`config.mk`:
```
export PLATFORM = ihp-sg13g2
export DESIGN_NAME = fact_ctrl
export DESIGN_NICKNAME = d
export VERILOG_FILES = /design/src/rtl/fact_pkg.sv /design/src/rtl/fact_ctrl.sv
export SDC_FILE = /design/constraint.sdc
export NUM_CORES = 1
export LEC_CHECK = 0
export ABC_CLOCK_PERIOD_IN_PS = 2700
export BUFFER_PORTS_ARGS = -buffer_cell sg13g2_buf_2
export CAP_MARGIN = 40
export CORE_AREA = 18 18 81 84
export CTS_CLUSTER_DIAMETER = 30
export DETAILED_ROUTE_END_ITERATION = 6
export DIE_AREA = 0 0 99 102
export PLACE_DENSITY = 0.78
export SYNTH_ARGS = -nofsm -noshare
export SYNTH_HDL_FRONTEND = slang
export SYNTH_SLANG_ARGS = --single-unit
export TNS_END_PERCENT = 1
```
`constraint.sdc`:
```
create_clock -name clk_ -period 2.7 [get_ports clk_]
set_input_delay 0 -clock clk_ [delete_from_list [all_inputs] [get_ports clk_]]
set_output_delay 0 -clock clk_ [all_outputs]
set_load 0.01 [all_outputs]
```
`src/rtl/fact_pkg.sv`:
```
// rtl/fact_pkg.sv - shared constants, state encoding and output decode for the factorial sequencer
//   FACT_SIZE / FACT_MAX_N : default operand width and largest accepted operand
//   ST_*                   : 3-bit state encoding shared with the datapath and top level
//   fact_out_s             : bundle of the controller's datapath/status outputs
//   fact_decode()          : Moore output decode for one state
package fact_pkg;

  localparam int FACT_SIZE  = 8;
  localparam int FACT_MAX_N = 12;

  localparam logic [2:0] ST_IDLE  = 3'd0;
  localparam logic [2:0] ST_INIT  = 3'd1;
  localparam logic [2:0] ST_CHECK = 3'd2;
  localparam logic [2:0] ST_MULT  = 3'd3;
  localparam logic [2:0] ST_DONE  = 3'd4;
  localparam logic [2:0] ST_ERR   = 3'd5;

  typedef enum logic [2:0] {
    S_IDLE  = ST_IDLE,
    S_INIT  = ST_INIT,
    S_CHECK = ST_CHECK,
    S_MULT  = ST_MULT,
    S_DONE  = ST_DONE,
    S_ERR   = ST_ERR
  } fact_state_e;

  typedef struct packed {
    logic cnt_en;
    logic cnt_load;
    logic prod_init;
    logic prod_en;
    logic busy;
    logic done;
    logic err;
  } fact_out_s;

  // Outputs owned by each state; anything not listed stays low.
  function automatic fact_out_s fact_decode(input fact_state_e s);
    fact_out_s o;
    o = '0;
    case (s)
      S_INIT: begin
        o.cnt_en    = 1'b1;
        o.cnt_load  = 1'b1;
        o.prod_init = 1'b1;
        o.busy      = 1'b1;
      end
      S_CHECK: begin
        o.busy = 1'b1;
      end
      S_MULT: begin
        o.cnt_en  = 1'b1;
        o.prod_en = 1'b1;
        o.busy    = 1'b1;
      end
      S_DONE: begin
        o.done = 1'b1;
      end
      S_ERR: begin
        o.err = 1'b1;
      end
      default: begin
        o = '0;
      end
    endcase
    return o;
  endfunction

endpackage

```
`src/rtl/fact_ctrl.sv`:
```
// rtl/fact_ctrl.sv - Moore sequencer for the factorial counter + multiplier datapath
//   clk_, rst_n_  : clock (rising edge), asynchronous active-low reset
//   go_, n_       : start request and operand, sampled only while idle
//   cnt_q_        : counter value from the datapath
//   prod_ovf_     : datapath flag, the multiply in flight this cycle overflows
//   cnt_en_, cnt_load_, cnt_d_ : counter enable, load select, load value (always 1)
//   prod_init_, prod_en_       : product := 1, product := product * cnt_q_
//   busy_, done_, err_         : in flight, result valid pulse, rejected/aborted pulse
module fact_ctrl
  import fact_pkg::*;
#(
  parameter int SIZE_  = FACT_SIZE,
  parameter int MAX_N_ = FACT_MAX_N
) (
  input  logic             clk_,
  input  logic             rst_n_,
  input  logic             go_,
  input  logic [SIZE_-1:0] n_,
  input  logic [SIZE_-1:0] cnt_q_,
  input  logic             prod_ovf_,
  output logic             cnt_en_,
  output logic             cnt_load_,
  output logic [SIZE_-1:0] cnt_d_,
  output logic             prod_init_,
  output logic             prod_en_,
  output logic             busy_,
  output logic             done_,
  output logic             err_
);

  localparam logic [SIZE_-1:0] MAX_N_V = SIZE_'(MAX_N_);

  fact_state_e      state_q, state_d;
  logic [SIZE_-1:0] n_reg_q, n_reg_d;
  fact_out_s        out_q, out_d;

  always_comb begin
    state_d = state_q;
    n_reg_d = n_reg_q;
    case (state_q)
      S_IDLE: begin
        if (go_) begin
          n_reg_d = n_;
          state_d = (n_ > MAX_N_V) ? S_ERR : S_INIT;
        end
      end
      S_INIT:  state_d = S_CHECK;
      // Counter starts at 1 and walks up; it has multiplied in 1..n once it passes n.
      S_CHECK: state_d = (cnt_q_ > n_reg_q) ? S_DONE : S_MULT;
      S_MULT:  state_d = prod_ovf_ ? S_ERR : S_CHECK;
      S_DONE:  state_d = S_IDLE;
      S_ERR:   state_d = S_IDLE;
      default: state_d = S_IDLE;
    endcase
  end

  // Outputs are decoded from the next state and registered, so they line up
  // with state_q and never see a combinational path from the inputs.
  always_comb begin
    out_d = fact_decode(state_d);
  end

  always_ff @(posedge clk_ or negedge rst_n_) begin
    if (!rst_n_) begin
      state_q <= S_IDLE;
      n_reg_q <= '0;
      out_q   <= '0;
    end else begin
      state_q <= state_d;
      n_reg_q <= n_reg_d;
      out_q   <= out_d;
    end
  end

  assign cnt_en_    = out_q.cnt_en;
  assign cnt_load_  = out_q.cnt_load;
  assign prod_init_ = out_q.prod_init;
  assign prod_en_   = out_q.prod_en;
  assign busy_      = out_q.busy;
  assign done_      = out_q.done;
  assign err_       = out_q.err;
  assign cnt_d_     = SIZE_'(1);

endmodule

```
==> run_results.csv, run 1 <==
group,metric,value,unit
synth,yosys-top-cells-count,"dfrbpq_1 (17), buf_1 (10), inv_1 (9), nand2b_1 (9), mux2_1 (7)",
sta,drv_fanout,0,
layout,nNetsFinal,147,
synth,yosysUniqueCellTypes,24,
worst_setup_path,worstSetupEndpointType,"flip-flop",
worst_setup_path,worstPathRequired,2.76,ns
grt,grt_pass1_vias,703,
floorplanning,start_util,40.36,%
route,wl,2991,um
sta,period_share,49.18,%
synth,ys_seq_elements,17,
synth,synth-seq-area-share,51.46,%
synth,synth.most_common_cell,"dfrbpq_1",
sta,finalCriticalPeriod,1.328,ns
layout,fillers,242,
clock_network,cts.sinks,17,
synth,synth_area_leaders,"dfrbpq_1 (51%), mux2_1 (7.8%), nand2b_1 (5.0%)",
clock_network,cts-root-buf,"buf_2",
clock_network,cts_setup_buffers,0,
floorplanning,die_x,99,um
synth,syn_area,1618,sq um
run_status,outcome,"finished clean",
power_and_ir_drop,peakVddDrop,0.003499,V
synth,synth_top_area_share,51.46,%
worst_setup_path,cp.buffers_inverters,3,
place,hpwl,2515,um
route,viasPerCell,5.477,
worst_setup_path,arrival,1.39,ns
sta,rsz0062_at_grt,"no",
worst_setup_path,cp_max_fo,6,
floorplanning,fp.dieArea,10100,sq um
worst_setup_path,crit_slowest_cell,"nor4_1",
synth,syn_avg_cell_area,17.04,sq um
route,drc,0,
place,place.gp.congestion,0.5276,
place,io_buffers,26,
sta,worst_slew_pin_slew,0.5922,ns
sta,drv_slew,0,
sta,holdWs,0.01627,ns
route,antenna_left,0,
clock_network,clockBufferDepth,2,
route,wl_per_cell,23.37,um
layout,syn_to_final_growth,17.94,%
clock_network,h-tree-depth,2,
clock_network,tritoncts,"done",
worst_setup_path,path_class,"flip-flop to flip-flop",
power_and_ir_drop,power.density,448.1,nW/um^2
worst_setup_path,ff2ff_path_depth,6,
sta,fmax,0.7532,GHz
worst_setup_path,worst_path_most_repeated_cell,"inv_1",
route,drt_first_iter_violations,24,
synth,ys_warn_count,1,
floorplanning,die_h,102,um
grt,antenna_found_initial,0,
clock_network,cts_resized,0,
worst_setup_path,max_stage_delay,0.51,ns
layout,drive_gt1_share,25.78,%
sta,relSlewSlack,76.38,%
run,maxCapViolCount,0,
grt,grt-ovfl-total,0,
layout,num_antenna_cells,0,
synth,synth_flop_cell,"dfrbpq_1",
floorplanning,n_tap_cell,0,
min_path,hold_class,"input pin to async pin",
grt,gr-usage-all-layers,4.255,%
clock_network,numCtsBuffers,5,
route,dr.pass1.iters,3,
sta,hold_viol_final,0,
sta,finClkSkew,0.004030,ns
synth,synth_largest_area_cell,"dfrbpq_1",
floorplanning,fp-row-count,17,
clock_network,clk_pin_slew_worst_paths,0.06,ns
sta,fin_tns_setup,0,ns
worst_setup_path,cp_top_family,"simple AND/OR/NAND/NOR gates",
clock_network,worstSkewPairLatency,0.18,ns
power_and_ir_drop,power.leakage,140.0,nW
worst_setup_path,cp.depth,6,
grt,grt_first_pass_wirelength,4600,um
worst_setup_path,crit_chain,"nor4_1 > buf_1 > inv_1 > nor2_1 > inv_1 > nand3_1",
worst_setup_path,start_kind,"flip-flop",
grt,grt_max_degree,9,
synth,syn-instance-count,95,
route,vias,701,
floorplanning,num_io_pins,35,
floorplanning,core-area,4010,sq um
sta,setup_viol,0,
clock_network,holdBufCountCts,0,
[path summary, 6_finish.rpt]
kind / endpoint / slack, ns / from
max in group asynchronous: busy_ / 2.40 / rst_n_
worst max register to register: busy_ / 1.37 / state_q[1]
worst min register to register: n_reg_q[2] / 0.35 / n_reg_q[2]
worst min-delay path: prod_en_ / 0.02 / rst_n_
worst max-delay path: busy_ / 1.37 / state_q[1]
min in group clk_: n_reg_q[2] / 0.02 / n_[2]
[stage by stage]
step / worst slack (ns) / cell area (sq um) / power, W / cells / utilization, %
finish: 1.372 / 1909 / 0.0008553 / 128 / 47.60
global route: 1.203 / 1909 / 0.0009025 / 128 / 47.60
CTS: 1.340 / 1909 / 0.0008601 / 128 / 47.60
detailed placement: 1.370 / 1847 / 0.0007654 / 120 / 46.06
global placement: 1.475 / 1847 / 0.0007560 / 120 / 46.06
floorplan: 1.696 / 1662 / 0.0006957 / 101 / -
[registers in the layout, indices dropped and copies added (netlist names)]
name and count:
err_ 1, done_ 1, busy_ 1, state_q 3, prod_en_ 1, n_reg_q 8
cnt_en_ 1, cnt_load_ 1
[report_power, final]
part	internal, W	switching, W
Sequential	0.000479	0.0000507
Combinational	0.000136	0.0000941
Clock	0.0000401	0.0000561
[cell usage in the layout (no fill, tap or decap), types with 2 or more instances in the layout]
master,count
nand3b_1,3
xor2_1,2
nand2b_1,9
nor4_1,3
mux2_1,7
tielo,7
nand2_1,5
xnor2_1,5
inv_1,12
buf_2,31
nor2_1,4
dfrbpq_1,17
buf_1,3
nand4_1,2
nand3_1,3
a21oi_1,3
o21ai_1,4
[kinds of logic after synthesis]
group / after synthesis / share of synthesized area, %
flops: 17 / 51.46
mux: 8 / 9.081
other cells: 2 / 0.8969
buf+inv: 19 / 7.511
xor+xnor: 7 / 6.278
simple gates: 33 / 19.28
compound gates: 9 / 5.491
[area by class of cell]
type	count	area, sq um	area share, %
clock buffers	5	45.36	2.376
multi-input cells	57	649.6	34.03
clock inverters	3	16.33	0.8555
tie cells	8	58.06	3.042
repair buffers	29	257.6	13.50
inverters	9	48.99	2.567
flip-flops and latches	17	832.8	43.63
[routing by layer]
layer | global-route usage (%) | wire, um
Metal5 | 0 | 0
Metal4 | 0 | 17
Metal3 | 7.098 | 1416
Metal2 | 10.20 | 1557
Power figures use the tool's default switching activity.
==> run 2: changes to the inputs <==
--- a/config.mk
+++ b/config.mk
@@ -5,14 +5,14 @@
 export SDC_FILE = /design/constraint.sdc
 export NUM_CORES = 1
 export LEC_CHECK = 0
-export ABC_CLOCK_PERIOD_IN_PS = 2700
+export ABC_CLOCK_PERIOD_IN_PS = 1100
 export BUFFER_PORTS_ARGS = -buffer_cell sg13g2_buf_2
 export CAP_MARGIN = 40
 export CORE_AREA = 18 18 81 84
 export CTS_CLUSTER_DIAMETER = 30
 export DETAILED_ROUTE_END_ITERATION = 6
 export DIE_AREA = 0 0 99 102
-export PLACE_DENSITY = 0.78
+export PLACE_DENSITY = 0.81
 export SYNTH_ARGS = -nofsm -noshare
 export SYNTH_HDL_FRONTEND = slang
 export SYNTH_SLANG_ARGS = --single-unit
==> constraint.sdc (replaced) <==
create_clock -name clk_ -period 1.1 [get_ports clk_]
set_input_delay 0 -clock clk_ [delete_from_list [all_inputs] [get_ports clk_]]
set_output_delay 0 -clock clk_ [all_outputs]
set_load 0.01 [all_outputs]
==> run_results.csv, run 2 (synthesis results as in run 1) <==
group,metric,value,unit
power_and_ir_drop,combPwrFrac,28.6,%
grt,grt_pass1_vias,703,
layout,regMostFlops,"n_reg_q",
worst_setup_path,worstPathRequired,1.16,ns
worst_setup_path,start_kind,"flip-flop",
place,hpwl,2389,um
grt,gr-usage-all-layers,4.234,%
grt,grt-ovfl-total,0,
sta,period_share,99.61,%
grt,grt_max_degree,9,
layout,finalNonFillerCells,138,
worst_setup_path,cp_top_family,"compound AO/OA/AOI/OAI gates",
route,vias,701,
route,drt_first_iter_violations,77,
sta,fmax,0.9126,GHz
worst_setup_path,arrival,1.16,ns
layout,top_regs,"n_reg_q: 8 flops, state_q: 3 flops",
floorplanning,num_io_pins,35,
sta,drv_slew,0,
worst_setup_path,r2r_setup_slack,0.004,ns
min_path,min_from,"n_[7]",
min_path,min_path_cells,2,
worst_setup_path,cp.buffers_inverters,0,
grt,grt_first_pass_wirelength,4435,um
sta,holdWs,0.01913,ns
layout,syn_to_final_growth,27.91,%
power_and_ir_drop,switchingPower,0.0005017,W
min_path,worstHoldEndpoint,"n_reg_q[7]",
sta,worst_slew_pin_slew,0.2157,ns
layout,layout_common_cells,"buf_2 (32), dfrbpq_1 (13), inv_1 (12)",
sta,rsz0062_at_grt,"yes",
min_path,hold_class,"input pin to flip-flop",
place,dp_cells,122,
run,maxCapViolCount,0,
clock_network,cts.sinks,17,
floorplanning,die_x,99,um
route,viasPerCell,5.080,
floorplanning,fp.dieArea,10100,sq um
route,dr.pass1.iters,4,
sta,drv_fanout,0,
layout,num_antenna_cells,0,
floorplanning,fp-row-count,17,
worst_setup_path,max_stage_delay,0.21,ns
clock_network,tritoncts,"done",
layout,layout_commonest_cell,"buf_2",
route,antenna_left,0,
sta,relSlewSlack,91.40,%
clock_network,h-tree-depth,2,
place,pre_cts_slack,0.03037,ns
floorplanning,die_h,102,um
route,drc,0,
clock_network,numCtsBuffers,5,
clock_network,clockBufferDepth,2,
power_and_ir_drop,p_sw_share,23.25,%
floorplanning,n_tap_cell,0,
worst_setup_path,cp_max_fo,5,
layout,drive_gt1_share,28.26,%
power_and_ir_drop,power.leakage,131.0,nW
worst_setup_path,r2r-start,"n_reg_q[6]",
clock_network,cts-root-buf,"buf_2",
sta,fin_ws,0.004258,ns
worst_setup_path,path_class,"flip-flop to flip-flop",
grt,antenna_found_initial,0,
floorplanning,start_util,40.36,%
power_and_ir_drop,seqPwrFrac,60.4,%
power_and_ir_drop,peakVddDrop,0.005602,V
sta,setup_viol,0,
power_and_ir_drop,p_int,0.001656,W
worst_setup_path,r2r-end,"busy_",
clock_network,clk_pin_slew_worst_paths,0.05,ns
clock_network,worstSkewPairLatency,0.19,ns
layout,largest_reg_flops,8,
sta,finClkSkew,0.007120,ns
place,place.gp.congestion,0.4901,
worst_setup_path,crit_slowest_cell,"o21ai_1",
sta,finalCriticalPeriod,1.096,ns
floorplanning,core-area,4010,sq um
run_status,outcome,"finished clean",
power_and_ir_drop,pwr-share-clk,11.1,%
worst_setup_path,crit_chain,"xnor2_1 > nand4_1 > a21oi_1 > a22oi_1 > o21ai_1 > nand3_1",
worst_setup_path,ff2ff_path_depth,6,
route,wl_per_cell,21.70,um
sta,hold_viol_final,0,
route,wl,2994,um
worst_setup_path,worstSetupEndpointType,"flip-flop",
layout,nNetsFinal,157,
place,io_buffers,26,
power_and_ir_drop,power.density,1042,nW/um^2
==> run 2: worst reg2reg max path, stage by stage, from the launching register on <==
cell	delay (ns)
dfrbpq_2	0.20
xnor2_1	0.09
nand4_1	0.16
a21oi_1	0.09
a22oi_1	0.10
o21ai_1	0.21
nand3_1	0.12
==> run 2: how the worst max path moves through the flow <==
| stage | start | to | slack (ns) | depth (start not counted) |
|---|---|---|---|---|
| final | n_reg_q[6] | busy_ | 0.004 | 6 |
| after global routing | n_reg_q[5] | busy_ | -0.11 | 6 |
| after CTS | n_reg_q[6] | busy_ | 0.01 | 6 |
| after detailed placement | n_reg_q[7] | busy_ | 0.03 | 6 |
| after global placement | n_reg_q[7] | busy_ | 0.07 | 6 |
| after floorplan | n_reg_q[6] | busy_ | 0.1 | 6 |
==> run 2: what timing repair did <==
item,in CTS,in global routing
hold endpoints to repair,2,6
setup endpoints to repair,0,7
gates resized for setup,0,5
hold buffers,2,6
setup buffers,0,0
==> run 2: layout make-up <==
cell class	instances	area (sq um)
clock inverter	3	16.33
timing repair buffer	39	411.9
clock buffer	5	45.36
tie	8	58.06
multi-input combinational	57	649.6
inverter	9	48.99
sequential	17	840.1
fill	238	1940
==> run 2: power groups by stage <==
stage	sequential [W]	combinational, W	clock (W)
5_1_grt	0.00132	0.000678	0.000270
4_1_cts	0.00129	0.000596	0.000246
3_3_place_gp	0.00129	0.000575	0
6_report	0.00130	0.000616	0.000239
2_1_floorplan	0.00129	0.000415	0
3_5_place_dp	0.00130	0.000588	0
==> run 2: metrics by stage <==
stage          util, %  total power [W]  setup TNS, ns  instance area [sq um]
6_report         51.63         0.002158              0                   2070
3_3_place_gp     46.61         0.001864              0                   1869
4_1_cts          48.96         0.002134              0                   1963
3_5_place_dp     46.61         0.001892              0                   1869
2_1_floorplan        -         0.001708              0                   1662
5_1_grt          51.63         0.002273        -0.3841                   2070
==> run 2: layer usage <==
metal,wire [um],global-route usage (%),share of wire (%)
Metal2,1691,10.53,56
Metal3,1281,6.763,43
Metal4,21,0,0.70
Metal5,0,0,0
==> run 3: changes to the inputs <==
--- a/config.mk
+++ b/config.mk
@@ -5,6 +5,7 @@
 export SDC_FILE = /design/constraint.sdc
 export NUM_CORES = 1
 export LEC_CHECK = 0
+export ABC_AREA = 1
 export ABC_CLOCK_PERIOD_IN_PS = 1100
 export BUFFER_PORTS_ARGS = -buffer_cell sg13g2_buf_2
 export CAP_MARGIN = 40
@@ -12,7 +13,7 @@
 export CTS_CLUSTER_DIAMETER = 30
 export DETAILED_ROUTE_END_ITERATION = 6
 export DIE_AREA = 0 0 99 102
-export PLACE_DENSITY = 0.81
+export PLACE_DENSITY = 0.82
 export SYNTH_ARGS = -nofsm -noshare
 export SYNTH_HDL_FRONTEND = slang
 export SYNTH_SLANG_ARGS = --single-unit
==> run_results.csv, run 3 <==
group,metric,value,unit
min_path,hold_class,"input pin to flip-flop",
route,viasPerCell,4.969,
clock_network,cts.sinks,17,
run,maxCapViolCount,0,
floorplanning,core-area,4010,sq um
power_and_ir_drop,seqPwrFrac,60.0,%
route,drt_first_iter_violations,39,
sta,hold_viol_final,0,
route,antenna_left,0,
clock_network,clockBufferDepth,2,
sta,worst_slew_pin_slew,0.1464,ns
place,hpwl,2593,um
route,metal4_length,84,um
worst_setup_path,r2r-start,"n_reg_q[7]",
power_and_ir_drop,power.leakage,131.2,nW
sta,setup_viol,0,
layout,fillers,251,
synth,synth_comb_area_leader,"simple AND/OR/NAND/NOR gates",
worst_setup_path,worstPathRequired,1.17,ns
synth,yosys-top-cells-count,"nand2_1 (23), inv_1 (21), dfrbpq_1 (17)",
min_path,min_path_cells,3,
clock_network,tritoncts,"done",
synth,syn_avg_cell_area,13.40,sq um
layout,largest_reg_flops,8,
synth,synth_largest_area_cell,"dfrbpq_1",
power_and_ir_drop,p_int,0.001529,W
clock_network,numCtsBuffers,5,
synth,syn-instance-count,124,
place,place.gp.congestion,0.4890,
layout,top_regs,"n_reg_q: 8 flops, state_q: 3 flops",
worst_setup_path,cp_max_fo,3,
worst_setup_path,ff2ff_path_depth,11,
worst_setup_path,max_stage_delay,0.21,ns
synth,synthSimpleGateAreaFrac,26.09,%
worst_setup_path,cp-startpoint,"n_reg_q[7]",
worst_setup_path,crit_chain,"inv_2 > nand2_1 > o21ai_1 > nor2_2 > inv_2 > nor2_2 > nand2_1 > nand2_1 > nand3_1 > nand3_1 > nand2_1",
sta,drv_fanout,0,
power_and_ir_drop,switchingPower,0.0005798,W
place,io_buffers,26,
layout,num_antenna_cells,0,
synth,syn_area,1662,sq um
layout,syn_to_final_growth,21.29,%
power_and_ir_drop,combPwrFrac,28.6,%
route,wl,3192,um
worst_setup_path,arrival,1.08,ns
synth,synth-xor-area-share,0.8734,%
floorplanning,fp.dieArea,10100,sq um
synth,synthMuxAreaShare,0,%
route,wl_metal3,1258,um
grt,grt_first_pass_wirelength,5126,um
layout,nNetsFinal,181,
power_and_ir_drop,p_sw_share,27.50,%
sta,rsz0062_at_grt,"yes",
worst_setup_path,r2r-end,"busy_",
run_status,outcome,"finished clean",
clock_network,cts-root-buf,"buf_2",
route,drc,0,
sta,drv_slew,0,
min_path,worstHoldEndpoint,"n_reg_q[5]",
grt,grt_max_degree,9,
clock_network,worstSkewPairLatency,0.19,ns
power_and_ir_drop,pwr-share-clk,11.4,%
worst_setup_path,path_class,"flip-flop to flip-flop",
synth,synth_flop_cell,"dfrbpq_1",
clock_network,clk_pin_slew_worst_paths,0.06,ns
layout,drive_gt1_share,25.31,%
floorplanning,fp-row-count,17,
grt,grt.busiest_layer,"Metal2",
synth,synth.most_common_cell,"nand2_1",
grt,grt.metal3_usage,6.466,%
synth,ys_warn_count,1,
place,dp_cells,151,
sta,relSlewSlack,94.16,%
grt,grt-ovfl-total,0,
route,vias,805,
floorplanning,start_util,41.45,%
worst_setup_path,start_kind,"flip-flop",
layout,fin_util,50.27,%
layout,regMostFlops,"n_reg_q",
synth,synth_compound_area_share,9.387,%
worst_setup_path,cp_top_family,"simple AND/OR/NAND/NOR gates",
layout,layout_common_cells,"buf_2 (31), inv_1 (24), nand2_1 (23)",
min_path,min_from,"n_[5]",
power_and_ir_drop,power.density,1046,nW/um^2
power_and_ir_drop,peakVddDrop,0.008478,V
floorplanning,num_io_pins,35,
sta,finalCriticalPeriod,1.010,ns
synth,yosysUniqueCellTypes,21,
worst_setup_path,r2r_setup_slack,0.09,ns
worst_setup_path,worst_path_most_repeated_cell,"nand2_1",
clock_network,h-tree-depth,2,
grt,grt_pass1_vias,856,
grt,antenna_found_initial,0,
grt,grt_util_metal2,12.74,%
worst_setup_path,cp.buffers_inverters,2,
route,wl_per_cell,19.70,um
worst_setup_path,worstSetupEndpointType,"flip-flop",
sta,fin_tns_setup,0,ns
sta,fmax,0.9897,GHz
grt,use_metal4,0,%
sta,finClkSkew,0.008220,ns
layout,finalNonFillerCells,162,
synth,ys_seq_elements,17,
route,wl_metal2,1849,um
synth,synth_area_leaders,"dfrbpq_1 (50%), nand2_1 (10%), inv_1 (6.9%)",
layout,layout_commonest_cell,"buf_2",
grt,gr-usage-all-layers,4.641,%
floorplanning,n_tap_cell,0,
sta,period_share,91.86,%
floorplanning,die_x,99,um
route,dr.pass1.iters,4,
synth,synth_top_area_share,50.11,%
synth,synth-seq-area-share,50.11,%
floorplanning,die_h,102,um
worst_setup_path,crit_slowest_cell,"dfrbpq_2",
[run 3: cell types whose count changed after synthesis, sizes merged, moves of 2 or more]
cell	before	now
nand2b	9	3
nor3	0	3
nand3b	3	1
nor2	4	14
nor4	3	0
inv	9	23
mux2	8	0
a21oi	3	6
o21ai	4	10
nor2b	1	4
nand2	5	23
xnor2	5	0
[run 3: cell type report]
class                      instances  area (sq um)  share of cell area, %
clock buffer                       5         45.36                  2.250
clock inverter                     3         16.33                 0.8101
inverter                          23         128.8                  6.391
multi-input combinational         71         609.6                  30.24
sequential                        17         838.3                  41.58
tie                                8         58.06                  2.880
timing repair buffer              35         319.3                  15.84
[run 3: cells by family (layout without fill, tap and decap cells)]
logic type             after synthesis  count (layout)
AND/OR/NAND/NOR                     53              53
AO/OA/AOI/OAI                       17              17
other                                2               8
buffers and inverters               34              66
flip-flops                          17              17
XOR/XNOR                             1               1
[run 3: tightest hold or removal path: stages]
cell,delay (ns)
buf_2,0.06
inv_1,0.04
o21ai_1,0.06
[run 3: routing by layer]
metal   vias to the layer above  share of wire (%)
Metal5                        -                  0
Metal4                        0                2.6
Metal3                       17                 39
Metal1                      449                  -
Metal2                      339                 58
[run 3: metrics by stage]
step                power, W  hold WS [ns]  worst slack (ns)  instance area (sq um)
global placement    0.001811        0.1906            0.1568                   1903
global route        0.002249     0.0009970          -0.02869                   2016
CTS                 0.002090      0.001896           0.07456                   1981
detailed placement  0.001848        0.1972           0.09783                   1903
finish              0.002109      0.003657           0.08959                   2016
floorplan           0.001657       0.09701            0.2185                   1706
[run 3: worst max path at each step]
stage            end  slack [ns]  depth (start not counted)
2_1_floorplan  busy_        0.22                         11
3_3_place_gp   busy_        0.16                         11
3_5_place_dp   busy_         0.1                         11
4_1_cts        busy_        0.07                         11
5_1_grt        busy_       -0.03                         11
6_report       busy_        0.09                         11
[run 3: what timing repair did]
action,in CTS,in global routing
hold buffers,1,1
setup buffers,0,1
setup endpoints to repair,0,5
gates resized for setup,0,4
endpoints found under the hold margin,1,1
[run 3: power groups by stage]
stage | clock [W] | sequential [W] | combinational [W]
final | 0.000241 | 0.00127 | 0.000602
after global routing | 0.000276 | 0.00128 | 0.000691
after CTS | 0.000247 | 0.00125 | 0.000589
after detailed placement | 0 | 0.00127 | 0.000583
after global placement | 0 | 0.00126 | 0.000555
after floorplan | 0 | 0.00126 | 0.000396
